===== src/rtl/seq_divider_pkg.sv =====
// seq_divider_pkg: FSM state encoding and default width for the sequential divider.
package seq_divider_pkg;
   localparam int WL_DEFAULT = 32;
   typedef enum logic [1:0] {IDLE, RUN, DONE} state_e;
endpackage


===== src/rtl/seq_divider.sv =====
// seq_divider: restoring 2*WL/WL unsigned divider, one quotient bit per cycle.
// SEQ_DIVIDER_DIV_ZERO_EN adds div_by_zero and a 1-cycle divide-by-zero fast path.
module seq_divider
   import seq_divider_pkg::*;
#(
   parameter int WL = WL_DEFAULT
) (
   input  logic              clk,
   input  logic              reset,
   input  logic              start,
   input  logic [2*WL-1:0]   dividend,
   input  logic [WL-1:0]     divisor,
   output logic              busy,
   output logic              done,
   output logic [2*WL-1:0]   quotient,
   output logic [WL-1:0]     remainder
`ifdef SEQ_DIVIDER_DIV_ZERO_EN
   ,
   output logic              div_by_zero
`endif
);
   localparam int CW = $clog2(2*WL+1);
   state_e          state_q, state_d;
   logic [2*WL-1:0] dvd_q, dvd_d, quo_q, quo_d;
   logic [WL-1:0]   rem_q, rem_d, div_q, div_d, rmd_q, rmd_d;
   logic [CW-1:0]   cnt_q, cnt_d;
   logic            dbz_q, dbz_d;
   logic [WL:0]     trial;
   logic [WL-1:0]   diff;
   logic            fits;
   // The dividend register doubles as the quotient shifter: bits leave at the top, quotient bits enter at the bottom.
   always_comb begin
      state_d = state_q;
      dvd_d   = dvd_q;
      rem_d   = rem_q;
      div_d   = div_q;
      cnt_d   = cnt_q;
      quo_d   = quo_q;
      rmd_d   = rmd_q;
      dbz_d   = 1'b0;
      trial   = {rem_q, dvd_q[2*WL-1]};
      fits    = trial >= {1'b0, div_q};
      diff    = trial[WL-1:0] - div_q;
      if (state_q == RUN) begin
         rem_d = fits ? diff : trial[WL-1:0];
         dvd_d = {dvd_q[2*WL-2:0], fits};
         cnt_d = cnt_q - CW'(1);
         if (cnt_q == CW'(1)) begin
            state_d = DONE;
            quo_d   = dvd_d;
            rmd_d   = rem_d;
`ifdef SEQ_DIVIDER_DIV_ZERO_EN
            if (div_q == '0) begin
               quo_d = '1;
               rmd_d = dvd_q[WL-1:0];
               dbz_d = 1'b1;
            end
`endif
         end
      end else if (start) begin
         state_d = RUN;
         dvd_d   = dividend;
         rem_d   = '0;
         div_d   = divisor;
         cnt_d   = CW'(2*WL);
`ifdef SEQ_DIVIDER_DIV_ZERO_EN
         if (divisor == '0) cnt_d = CW'(1);
`endif
      end else begin
         state_d = IDLE;
      end
   end
   always_ff @(posedge clk) begin
      if (reset) begin
         state_q <= IDLE;
         dvd_q   <= '0;
         rem_q   <= '0;
         div_q   <= '0;
         cnt_q   <= '0;
         quo_q   <= '0;
         rmd_q   <= '0;
         dbz_q   <= 1'b0;
      end else begin
         state_q <= state_d;
         dvd_q   <= dvd_d;
         rem_q   <= rem_d;
         div_q   <= div_d;
         cnt_q   <= cnt_d;
         quo_q   <= quo_d;
         rmd_q   <= rmd_d;
         dbz_q   <= dbz_d;
      end
   end
   assign busy      = state_q == RUN;
   assign done      = state_q == DONE;
   assign quotient  = quo_q;
   assign remainder = rmd_q;
`ifdef SEQ_DIVIDER_DIV_ZERO_EN
   assign div_by_zero = dbz_q;
`else
   logic unused_dbz;
   assign unused_dbz = dbz_q;
`endif
endmodule


===== config.mk =====
export PLATFORM = asap7
export DESIGN_NAME = seq_divider
export DESIGN_NICKNAME = d
export VERILOG_FILES = /design/src/rtl/seq_divider_pkg.sv /design/src/rtl/seq_divider.sv
export SDC_FILE = /design/constraint.sdc
export NUM_CORES = 1
export LEC_CHECK = 0
export BUFFER_PORTS_ARGS = -buffer_cell BUFx2_ASAP7_75t_R
export CORE_MARGIN = 1
export CORE_UTILIZATION = 25
export CORNER = TC
export DETAILED_ROUTE_END_ITERATION = 16
export GPL_TIMING_DRIVEN = 1
export SYNTH_ARGS = -nofsm -noshare
export SYNTH_HDL_FRONTEND = slang
export SYNTH_SLANG_ARGS = --single-unit

===== constraint.sdc =====
# times in ps, capacitances in fF
create_clock -name clk -period 544 [get_ports clk]
set_clock_uncertainty 5 [all_clocks]
set_input_delay 54.4 -clock clk [delete_from_list [all_inputs] [get_ports clk]]
set_output_delay 54.4 -clock clk [all_outputs]
set_load 0.5 [all_outputs]

===== asap7_excerpts/config.mk =====
# Some lines of asap7/config.mk
# The design's config.mk overrides what is set with ?=.
export DONT_USE_CELLS          = *x1p*_ASAP7* *xp*_ASAP7*
export DONT_USE_CELLS          += SDF* ICG*
export PLACE_DENSITY ?= 0.60
export MIN_ROUTING_LAYER       ?= M2
export MIN_CLK_ROUTING_LAYER   ?= M4
export MAX_ROUTING_LAYER       ?= M7

===== asap7_excerpts/tech.lef =====
# Some lines of asap7/lef/asap7_tech_1x_201209.lef
LAYER M2
  TYPE ROUTING ;
  DIRECTION HORIZONTAL ;
  WIDTH 0.018 ;
  PITCH 0.045 0.036 ;
END M2
LAYER M3
  TYPE ROUTING ;
  DIRECTION VERTICAL ;
  PITCH 0.036 ;
  WIDTH 0.018 ;
END M3
LAYER M4
  TYPE ROUTING ;
  DIRECTION HORIZONTAL ;
  PITCH 0.048 ;
  WIDTH 0.024 ;
END M4
LAYER M5
  TYPE ROUTING ;
  DIRECTION VERTICAL ;
  PITCH 0.048 ;
  WIDTH 0.024 ;
END M5
LAYER M6
  TYPE ROUTING ;
  DIRECTION HORIZONTAL ;
  PITCH 0.064 ;
  WIDTH 0.032 ;
END M6
LAYER M7
  TYPE ROUTING ;
  DIRECTION VERTICAL ;
  PITCH 0.064 ;
  WIDTH 0.032 ;
  TYPE ROUTING ;
  DIRECTION VERTICAL ;
END M7
# Some lines of asap7/lef/asap7sc7p5t_28_R_1x_220121a.lef
SITE asap7sc7p5t
  CLASS CORE ;
  SIZE 0.054 BY 0.270 ;
END asap7sc7p5t

===== asap7_excerpts/setRC.tcl =====
# Some lines of asap7/setRC.tcl
# kohm/um and fF/um, for estimates until the routed wires are extracted.
set_layer_rc -layer M2 -resistance 4.62311E-02 -capacitance 1.84542E-01
set_layer_rc -layer M3 -resistance 3.63251E-02 -capacitance 1.53955E-01
set_layer_rc -layer M4 -resistance 2.03083E-02 -capacitance 1.89434E-01
set_layer_rc -layer M5 -resistance 1.93005E-02 -capacitance 1.71593E-01
set_layer_rc -layer M6 -resistance 1.18619E-02 -capacitance 1.76146E-01
set_layer_rc -layer M7 -resistance 1.25311E-02 -capacitance 1.47030E-01
set_wire_rc -signal -resistance 3.23151E-02 -capacitance 1.73323E-01
set_wire_rc -clock -resistance 5.13971E-02 -capacitance 1.44549E-01

===== asap7_excerpts/cells.lib =====
/* An excerpt, not the whole library; the values are those that the flow read. It holds, for a
   selection of cell families, the type with the most total area after synthesis of the first run.
   It also covers part of the worst setup path after synthesis of the first run. Some of that path's
   arcs have their delay table, in full. Where several tables fit an arc's edges, the slowest sets
   its delay; tables that set no delay on this path are left out. Further tables are examples, with
   their first few index points only. All files have the units and conditions of the first.
   Everything else is left out. */
/* asap7/lib/NLDM/asap7sc7p5t_AO_RVT_TT_nldm_211120.lib.gz */
library (asap7sc7p5t_AO_RVT_TT_nldm_211120) {
  delay_model : table_lookup;
  capacitive_load_unit (1,ff);
  leakage_power_unit : "1pW";
  time_unit : "1ps";
  voltage_unit : "1V";
  nom_temperature : 25;
  nom_voltage : 0.7;
  operating_conditions (PVT_0P7V_25C) {
    process : 1;
    temperature : 25;
    voltage : 0.7;
  }
  lu_table_template (delay_template_7x7_x1) {
    variable_1 : input_net_transition;
    variable_2 : total_output_net_capacitance;
  }
  cell (AO222x2_ASAP7_75t_R) {
    area : 0.17496;
    pin (Y) {
      direction : output;
      function : "(A1 * A2) + (B1 * B2) + (C1 * C2)";
      max_capacitance : 92.16;
      timing () {
        related_pin : "C2";
        timing_sense : positive_unate;
        timing_type : combinational;
        when : "(A1 * !A2 * B1 * !B2 * C1)";
        cell_fall (delay_template_7x7_x1) {
          index_1 ("5, 10, 20, 40, 80, 160, 320");
          index_2 ("1.44, 2.88, 5.76, 11.52, 23.04, 46.08, 92.16");
          values ( \
            "40.5849, 45.0399, 52.0314, 63.4369, 83.4487, 121.512, 196.625", \
            "41.8748, 46.3172, 53.2974, 64.7257, 84.8227, 122.881, 197.992", \
            "44.5652, 49.0092, 55.9678, 67.422, 87.5165, 125.581, 200.696", \
            "51.0127, 55.1861, 62.1381, 73.6316, 93.7644, 132.093, 207.202", \
            "62.172, 66.6142, 73.6987, 85.1891, 105.315, 143.44, 218.476", \
            "79.4633, 84.2532, 91.5735, 103.223, 123.747, 161.984, 237.115", \
            "103.417, 108.699, 116.553, 128.588, 149.251, 187.552, 263.01" \
          );
        }
      }
    }
    pin (A1) {
      direction : input;
      capacitance : 0.547959;
      rise_capacitance : 0.540763;
      fall_capacitance : 0.547959;
    }
    pin (A2) {
      direction : input;
      capacitance : 0.514666;
      rise_capacitance : 0.51466;
      fall_capacitance : 0.514666;
    }
    pin (B1) {
      direction : input;
      capacitance : 0.544398;
      rise_capacitance : 0.537763;
      fall_capacitance : 0.544398;
    }
    pin (B2) {
      direction : input;
      capacitance : 0.499046;
      rise_capacitance : 0.499046;
      fall_capacitance : 0.497786;
    }
    pin (C1) {
      direction : input;
      capacitance : 0.589144;
      rise_capacitance : 0.589144;
      fall_capacitance : 0.588244;
    }
    pin (C2) {
      direction : input;
      capacitance : 0.545787;
      rise_capacitance : 0.545787;
      fall_capacitance : 0.538596;
    }
  }
}
/* asap7/lib/NLDM/asap7sc7p5t_INVBUF_RVT_TT_nldm_220122.lib.gz */
library (asap7sc7p5t_INVBUF_RVT_TT_nldm_211120) {
  lu_table_template (delay_template_7x7_x1) {
    variable_1 : input_net_transition;
    variable_2 : total_output_net_capacitance;
  }
  cell (INVx1_ASAP7_75t_R) {
    area : 0.04374;
    pin (Y) {
      direction : output;
      function : "!A";
      max_capacitance : 46.08;
      timing () {
        related_pin : "A";
        timing_sense : negative_unate;
        timing_type : combinational;
        cell_rise (delay_template_7x7_x1) {
          index_1 ("5, 10, 20, 40, 80, 160, 320");
          index_2 ("0.72, 1.44, 2.88, 5.76, 11.52, 23.04, 46.08");
          values ( \
            "6.90715, 9.84125, 15.5755, 26.9756, 49.6911, 95.0852, 185.841", \
            "8.69936, 11.6159, 17.3129, 28.738, 51.4415, 96.774, 187.526", \
            "11.5932, 15.2686, 21.1646, 32.4575, 55.0418, 100.506, 191.151", \
            "15.6899, 20.6986, 28.2361, 39.9619, 62.513, 107.798, 198.791", \
            "21.0838, 28.1233, 38.7407, 54.3196, 77.9532, 123.03, 213.516", \
            "28.5652, 38.3047, 53.061, 74.7708, 106.1, 154.007, 243.749", \
            "38.8422, 52.0426, 72.259, 102.852, 146.785, 210.057, 305.864" \
          );
        }
      }
    }
    pin (A) {
      direction : input;
      capacitance : 0.619928;
      rise_capacitance : 0.619928;
      fall_capacitance : 0.619647;
    }
  }
}
/* asap7/lib/NLDM/asap7sc7p5t_OA_RVT_TT_nldm_211120.lib.gz */
library (asap7sc7p5t_OA_RVT_TT_nldm_211120) {
  cell (OA211x2_ASAP7_75t_R) {
    area : 0.11664;
    leakage_power () {
      value : 158.446;
    }
    pin (Y) {
      direction : output;
      function : "(A1 * B * C) + (A2 * B * C)";
      max_capacitance : 92.16;
    }
    pin (A1) {
      direction : input;
      capacitance : 0.488092;
      rise_capacitance : 0.483123;
      fall_capacitance : 0.488092;
    }
    pin (A2) {
      direction : input;
      capacitance : 0.516908;
      rise_capacitance : 0.516651;
      fall_capacitance : 0.516908;
    }
    pin (B) {
      direction : input;
      capacitance : 0.393812;
      rise_capacitance : 0.393812;
      fall_capacitance : 0.387549;
    }
    pin (C) {
      direction : input;
      capacitance : 0.404454;
      rise_capacitance : 0.404454;
      fall_capacitance : 0.395856;
    }
  }
}
/* asap7/lib/NLDM/asap7sc7p5t_SEQ_RVT_TT_nldm_220123.lib */
library (asap7sc7p5t_SEQ_RVT_TT_nldm_220123) {
  power_lut_template (passive_power_template_7x1) {
    variable_1 : input_transition_time;
  }
  cell (DFFHQNx1_ASAP7_75t_R) {
    area : 0.2916;
    leakage_power () {
      value : 229.737;
    }
    pin (QN) {
      direction : output;
      function : "IQN";
      max_capacitance : 46.08;
    }
    pin (CLK) {
      direction : input;
      capacitance : 0.474736;
      rise_capacitance : 0.474467;
      fall_capacitance : 0.474736;
      internal_power () {
        when : "(!D * !QN)";
        fall_power (passive_power_template_7x1) {
          index_1 ("5, 10");
          values ( \
            "0.573837, 0.570405" \
          );
        }
      }
    }
    pin (D) {
      direction : input;
      capacitance : 0.558822;
      rise_capacitance : 0.558822;
      fall_capacitance : 0.555706;
    }
    ff (IQN,IQNN) {
      clocked_on : "CLK";
      next_state : "!D";
    }
  }
}
/* asap7/lib/NLDM/asap7sc7p5t_SIMPLE_RVT_TT_nldm_211120.lib.gz */
library (asap7sc7p5t_SIMPLE_RVT_TT_nldm_211120) {
  lu_table_template (delay_template_7x7_x1) {
    variable_1 : input_net_transition;
    variable_2 : total_output_net_capacitance;
  }
  cell (AND2x2_ASAP7_75t_R) {
    area : 0.08748;
    pin (Y) {
      direction : output;
      function : "(A * B)";
      max_capacitance : 92.16;
      timing () {
        related_pin : "B";
        timing_sense : positive_unate;
        timing_type : combinational;
        cell_rise (delay_template_7x7_x1) {
          index_1 ("5, 10, 20, 40, 80, 160, 320");
          index_2 ("1.44, 2.88, 5.76, 11.52, 23.04, 46.08, 92.16");
          values ( \
            "19.3874, 22.9997, 29.2926, 41.028, 63.9819, 109.645, 200.823", \
            "21.042, 24.6474, 30.9179, 42.684, 65.5665, 111.298, 202.421", \
            "24.0901, 27.6689, 33.958, 45.7099, 68.6626, 114.338, 205.529", \
            "29.1856, 32.8519, 39.2134, 50.9233, 73.883, 119.549, 210.757", \
            "35.9253, 39.6315, 46.0417, 57.8838, 80.9535, 126.654, 217.862", \
            "44.7857, 48.6958, 55.1477, 66.9493, 90.0904, 136.087, 227.247", \
            "55.5272, 59.9823, 66.7524, 78.5316, 101.355, 147.208, 238.648" \
          );
        }
      }
    }
    pin (A) {
      direction : input;
      capacitance : 0.483326;
      rise_capacitance : 0.483326;
      fall_capacitance : 0.470103;
    }
    pin (B) {
      direction : input;
      capacitance : 0.526322;
      rise_capacitance : 0.526025;
      fall_capacitance : 0.526322;
    }
  }
  cell (NAND2x1_ASAP7_75t_R) {
    area : 0.08748;
    leakage_power () {
      value : 91.2355;
    }
    pin (Y) {
      direction : output;
      function : "(!A) + (!B)";
      max_capacitance : 46.08;
    }
    pin (A) {
      direction : input;
      capacitance : 0.990183;
      rise_capacitance : 0.990183;
      fall_capacitance : 0.953971;
    }
    pin (B) {
      direction : input;
      capacitance : 0.990331;
      rise_capacitance : 0.988843;
      fall_capacitance : 0.990331;
    }
  }
}

The excerpt's cells in the synthesized netlist of the first run --
Instances and area:
- DFFHQNx1 | count 233, total area 67.943 um2
- OA211x2 | count 187, total area 21.812 um2
- NAND2x1 | count 171, total area 14.959 um2
- INVx1 | count 172, total area 7.523 um2
- AND2x2 | count 59, total area 5.161 um2
- AO222x2 | count 2, total area 0.350 um2
- other types (41) | count 672, total area 77.507 um2
- all cells | count 1496, total area 195.255 um2

Cell delays on the worst setup path before layout of the first run --
No wires, ideal clock.
Launch: path type reg2reg, launch clock arrival 0.0 ps
Arc by arc:
- DFFHQNx1 | timing arc CLK to QN, transitions rise to fall, input transition 0.0 ps, load 1.72 fF, arc delay 50.5 ps, arrival at the output 50.5 ps
- INVx1 | timing arc A to Y, transitions fall to rise, input transition 26.9 ps, load 4.13 fF, arc delay 28.6 ps, arrival at the output 79.1 ps
- AND2x2 | timing arc B to Y, transitions rise to rise, input transition 40.9 ps, load 1.49 fF, arc delay 29.5 ps, arrival at the output 108.5 ps
- FAx1 | timing arc CI to CON, transitions rise to fall, input transition 12.9 ps, load 1.92 fF, arc delay 23.8 ps, arrival at the output 132.4 ps
- MAJx2 | timing arc C to Y, transitions fall to fall, input transition 39.5 ps, load 1.62 fF, arc delay 37.1 ps, arrival at the output 169.5 ps
- OA211x2 | timing arc A2 to Y, transitions fall to fall, input transition 13.5 ps, load 1.06 fF, arc delay 32.9 ps, arrival at the output 202.4 ps
- OR2x2 | timing arc A to Y, transitions fall to fall, input transition 14.3 ps, load 2.46 fF, arc delay 28.2 ps, arrival at the output 230.6 ps
- AO222x2 | timing arc C2 to Y, transitions fall to fall, input transition 14.6 ps, load 0.57 fF, arc delay 40.4 ps, arrival at the output 271.0 ps
- AO21x1 | timing arc B to Y, transitions fall to fall, input transition 12.6 ps, load 0.96 fF, arc delay 23.8 ps, arrival at the output 294.8 ps
- XOR2x2 | timing arc B to Y, transitions fall to rise, input transition 11.5 ps, load 2.00 fF, arc delay 36.3 ps, arrival at the output 331.0 ps
- AND5x1 | timing arc E to Y, transitions rise to rise, input transition 15.5 ps, load 0.47 fF, arc delay 40.9 ps, arrival at the output 371.9 ps
- AO221x2 | timing arc C to Y, transitions rise to rise, input transition 15.0 ps, load 0.56 fF, arc delay 22.0 ps, arrival at the output 393.9 ps
End of the path: arrival 393.9 ps, required time 518.7 ps, setup slack 124.7 ps

==> reports/metrics.yaml, run 1 <==
cp_slowest_cell: "DFFHQNx1"
status: "finished with violations"
hold_class: "primary input to flip-flop"
post-place-ws_ps: 66.7
worst_pin_slew_ps: 337
critPathBufInv: 0
overflow: 0
tns_ps: 0
ys_seq_area_share_pct: 34.8
maxCapViolations: 0
violations: "slew limit"
clock_sinks: 233
synthArstFlopShare_pct: 0
setup.worst_path.start: "div_q[25]$_SDFFE_PP0P_"
setup_viol: 0
die_area_sq_um: 897
clk_latency_ps: 88
rsz0062_at_grt: "false"
powerDensity_nw_per_um2: 6670
layout-drive-gt1-share_pct: 40.7
path_max_fanout: 50
arrival_ps: 561
startpoint_type: "flip-flop"
fmax_mhz: 2020
first_iter_violations: 326
cts_buffers: 17
die_w_microns: 29.9
place_congestion: 0.567
grt_max_degree: 128
place_area_sq_um: 211
clk_pin_slew_ps: 18
finalNetCount: 1748
cp_common_cell: "AND5x1"
post_cts.repair.setup_buffers: 0
wl_per_cell_microns: 2.66
r2r_start: "div_q[25]$_SDFFE_PP0P_"
cts_max_path_buffers: 3
syn_area_per_cell_sq_um: 0.131
ys_ff_latch: 233
core_area_sq_um: 776
critPathTopFamily: "simple AND/OR/NAND/NOR gates"
hpwlAfterDp_mm: 3.63
worst_path_largest_cell_delay_ps: 83
syn_to_final_growth_pct: 12.2
drv_slew: 19
synth_nets: 1596
critical_path_required_ps: 610
clockRootBuffer: "BUFx8"
antennaDiodeCount: 0
final_area_sq_um: 219
hold_violations: 0
synth_flop_cell: "DFFHQNx1"
cp-end-kind: "flip-flop"
cts_resized: 0
grt_first_pass_wirelength_mm: 7.58
hp-start: "dividend[63]"
setup_ws_ps: 49.0
hold_slack_ps: 6.14
critPathKind: "flip-flop to flip-flop"
drcViolationCount: 0
synth_area_sq_um: 195
maxSlewHeadroom_pct: -5.27
track_usage_pct: 6.58
io_pins: 197
ctsHoldBuffers: 32
register_area_sq_um: 67.9
ant_nets: 0
ys.warnings.count: 1
cts_tree: "built"
dp.cells: 1855
die_height_microns: 29.9
cts_max_level: 1
rows: 103
viasPerCell: 7.58
final.period_utilization_pct: 91.0
firstDrtPassIters: 4
io_buffers: 196
start_util_pct: 25.1
ir_worst_vdd_uv: 2550
fin_crit_ps: 495
instances_no_fill: 1916
wl_mm: 5.09
nFillCells: 3413
leakagePower_nw: 200
power_mw: 1.46
fin_util_pct: 28.2
syn_inst: 1496
synth_cell_types: 47
multi_input_area_sq_um: 111
cp_cell_sequence: "XNOR2x1 -> AND2x2 -> AND5x1 -> AND5x1 -> AO221x1 -> AO31x2 -> OR2x6 -> AND5x1 -> AO221x2"
via_count: 14500
grt_pass1_vias: 13300
## cell usage after synthesis, types with 5 or more instances
library cell  number  area [sq um]
AND2x2            59          5.16
AND3x1            48          4.20
AND4x1            20          2.04
AND5x1            16          1.87
AO211x2            6          1.40
AO21x1            65          5.69
AO221x1           17          2.48
AO221x2            8          1.28
AO22x1            10          1.31
AO31x2             6          1.40
AO32x1            27          3.15
AOI211x1          70          12.2
AOI21x1           18          2.10
BUFx2            101          7.36
BUFx3              7         0.612
DFFHQNx1         233          67.9
INVx1            172          7.52
MAJx2             10          1.31
NAND2x1          171          15.0
NAND3x1            7          1.12
NOR2x1            29          2.54
OA211x2          187          21.8
OA21x2            38          3.88
OAI21x1            7         0.816
OAI22x1            5         0.729
OR2x2             12          1.05
OR3x1             50          4.37
OR3x2              6         0.612
XNOR2x1            8          1.40
XNOR2x2           46          7.38
XOR2x2             8          1.28
## final timing paths
| kind | cells after the start | endpoint | slack, ps |
|---|---|---|---|
| worst min-delay path | 4 | dvd_q[63]$_SDFFE_PP0P_ | 6 |
| worst max register to register | 9 | remainder[24]$_SDFFE_PP0P_ | 49 |
| worst max-delay path | 9 | remainder[24]$_SDFFE_PP0P_ | 49 |
| worst min register to register | 1 | dvd_q[31]$_SDFFE_PP0P_ | 53 |
## registers in the layout (all words and copies together) (netlist names)
| name | cells |
|---|---|
| quotient | 64 |
| div_q | 32 |
| cnt_q | 7 |
| rem_q | 32 |
| remainder | 32 |
| state_q | 2 |
| dvd_q | 64 |
## metal layers
layer / up-vias / GRT usage, % / part of all wire, % / wire length, microns
M7: - / 0 / 0 / 0
M6: 0 / 0 / 0.020 / 1
M5: 2 / 1.36 / 3.0 / 154
M4: 139 / 1.33 / 7.9 / 402
M3: 800 / 13.5 / 48 / 2460
M2: 7973 / 15.7 / 41 / 2080
M1: 5606 / - / - / -
## cell type report
class                           instances  area share (%)
Multi-Input combinational cell        975            50.6
Clock inverter                          8           0.359
Timing Repair Buffer                  247            8.58
Clock buffer                           21            2.50
Sequential cell                       233            31.0
Tap cell                              258            3.43
Inverter                              174            3.51
## power by group
group	total, mW	leakage (nW)	switching (mW)	internal [mW]
Combinational	0.447	138	0.234	0.213
Sequential	0.592	51.8	0.0364	0.555
Clock	0.423	9.43	0.205	0.218
## placed cells by master (no fill, tap or decap), types with 14 or more instances in the layout
| cell type | instances |
|---|---|
| OR3x1 | 50 |
| AO221x1 | 17 |
| AO32x1 | 27 |
| AND5x1 | 16 |
| XNOR2x2 | 46 |
| OA211x2 | 187 |
| BUFx16f | 14 |
| AOI21x1 | 18 |
| NAND2x1 | 171 |
| AND4x1 | 20 |
| AOI211x1 | 70 |
| OA21x2 | 38 |
| INVx1 | 170 |
| AO21x1 | 65 |
| NOR2x1 | 29 |
| AND3x1 | 48 |
| BUFx2 | 228 |
| AND2x2 | 59 |
| DFFHQNx1 | 233 |
## cell families (layout without fill, tap and decap cells)
kind of cell / count (synthesis) / in the layout / synth area share [%]
AOI/OAI and AO/OA: 474 / 474 / 30.8
xor gates and xnor gates: 62 / 62 / 5.15
adders and majority gates: 11 / 11 / 0.777
buffers and inverters: 288 / 450 / 8.42
DFF: 233 / 233 / 34.8
and+or+nand+nor: 428 / 428 / 20.1
## worst min-delay path, stage by stage
cell and delay, ps:
BUFx2 15, NAND2x1 8, OA211x2 23, AOI211x1 10
No activity file was read; power rests on OpenSTA's default activity.
==> inputs of run 2 (changes only) <==
CORE_MARGIN = 1.5   (was 1)
SKIP_CTS_REPAIR_TIMING = 1   (was default)
==> run 2 against run 1 <==
  * The flow now finishes without violations
  * Non-clock buffer count up 2
  * Global-route usage shrank 0.41 points
  * Largest cell class unchanged
  * Cell area is 0.68% higher
==> reports/metrics.yaml, run 2 (same netlist as run 1, synthesis figures left out) <==
pwr-share-comb_pct: 29.5
hold_class: "primary input to flip-flop"
place_area_sq_um: 211
critical_path_required_ps: 485
endpoint: "busy"
ant_nets: 0
final_common_cell: "DFFHQNx1"
layout-drive-gt1-share_pct: 40.8
post-place-ws_ps: 67.9
setup_ws_ps: 35.1
path_max_fanout: 56
drcViolationCount: 0
power.switching_mw: 0.475
die_area_sq_um: 958
clock_sinks: 233
cts_tree: "built"
rows: 103
worst_pin_slew_ps: 236
fin_crit_ps: 509
clk_pin_slew_ps: 19
grt_max_degree: 106
grt_first_pass_wirelength_mm: 7.64
hpwlAfterDp_mm: 3.67
reg2reg_setup_slack_ps: 56
track_usage_pct: 6.18
viasPerCell: 7.65
cts_buffers: 17
rr_endpoint: "remainder[21]$_SDFFE_PP0P_"
io_buffers: 196
final_area_sq_um: 221
cts_max_path_buffers: 3
cp-end-kind: "primary output"
finalNetCount: 1750
status: "finished, final reports clean"
firstDrtPassIters: 4
die_w_microns: 30.9
critPathKind: "flip-flop to primary output"
place_congestion: 0.556
fmax_mhz: 1960
wl_mm: 5.13
powerDensity_nw_per_um2: 6850
antennaDiodeCount: 0
wl_per_cell_microns: 2.68
startpoint_type: "flip-flop"
cts_max_level: 1
tns_ps: 0
p_sw_share_pct: 31.4
hold_slack_ps: 5.21
core_area_sq_um: 776
internal-power_mw: 1.04
r2r_start: "rem_q[1]$_SDFFE_PP0P_"
arrival_ps: 450
grt_pass1_vias: 13000
setup_viol: 0
maxSlewHeadroom_pct: 26.3
hold_violations: 0
nFillCells: 3470
overflow: 0
ir_worst_vdd_uv: 2180
reg2reg_depth: 9
maxCapViolations: 0
setup.worst_path.start: "state_q[0]$_SDFFE_PP0P_"
start_util_pct: 25.1
clk_latency_ps: 89
power_mw: 1.51
drv_slew: 0
syn_to_final_growth_pct: 13.0
via_count: 14700
die_height_microns: 30.9
final_cell_mix: "233 x DFFHQNx1, 228 x BUFx2, 187 x OA211x2, 171 x NAND2x1, 170 x INVx1"
io_pins: 197
clockRootBuffer: "BUFx8"
clkPwrFrac_pct: 31.4
seqPwrFrac_pct: 39.1
final.period_utilization_pct: 93.5
rsz0062_at_grt: "false"
first_iter_violations: 373
leakagePower_nw: 202
## run 2: changes by cell type in the layout (fill, tap and decap cells not counted)
cell / previous run / this run
BUFx10: 3 / 2
BUFx24: 0 / 3
BUFx3: 13 / 11
BUFx4: 2 / 3
BUFx6f: 4 / 7
CKINVDCx8: 0 / 1
INVx5: 3 / 0
## run 2: cell type report
cell class                 instances  area, sq um  share of cell area (%)
inverter                         174         7.70                    3.49
sequential                       233         67.9                    30.8
tap                              258         7.52                    3.41
multi-input combinational        975          111                    50.3
clock buffer                      23         6.72                    3.05
timing repair buffer             249         19.0                    8.63
clock inverter                     6        0.802                   0.363
## run 2: stage by stage
step	utilization [%]	std cells
6_report	28.4	1918
5_1_grt	28.4	1918
4_1_cts	28.1	1885
3_5_place_dp	27.1	1856
3_3_place_gp	27.1	1856
2_1_floorplan	-	1496
## run 2: worst min-delay path by stage
| stage | startpoint | end | depth (start not counted) |
|---|---|---|---|
| finish | dividend[15] | dvd_q[15]$_SDFFE_PP0P_ | 4 |
| CTS | divisor[16] | div_q[16]$_SDFFE_PP0P_ | 2 |
| detailed placement | rem_q[10]$_SDFFE_PP0P_ | rem_q[10]$_SDFFE_PP0P_ | 1 |
| global placement | rem_q[10]$_SDFFE_PP0P_ | rem_q[10]$_SDFFE_PP0P_ | 1 |
| global route | dividend[15] | dvd_q[15]$_SDFFE_PP0P_ | 4 |
| floorplan | rem_q[10]$_SDFFE_PP0P_ | rem_q[10]$_SDFFE_PP0P_ | 1 |
## run 2: power groups by stage
stage	registers, mW	logic [mW]	clock network, mW
2_1_floorplan	0.600	0.391	0
3_3_place_gp	0.608	0.438	0
3_5_place_dp	0.608	0.439	0
4_1_cts	0.592	0.441	0.483
5_1_grt	0.593	0.466	0.499
6_report	0.591	0.446	0.475
## run 2: routing by layer
| layer | wire length, microns | track usage, % | vias up |
|---|---|---|---|
| M1 | - | - | 5602 |
| M2 | 2100 | 14.5 | 8120 |
| M3 | 2460 | 12.7 | 806 |
| M4 | 404 | 1.44 | 143 |
| M5 | 177 | 1.34 | 0 |
| M6 | 0 | 0 | 0 |
| M7 | 0 | 0 | - |
## run 2: critical path, cell delays in order, from the launching register on
cell and delay [ps]:
DFFHQNx1 59, INVx1 36, NAND2x1 26, INVx3 11, BUFx4 78, BUFx3 78, BUFx2 37
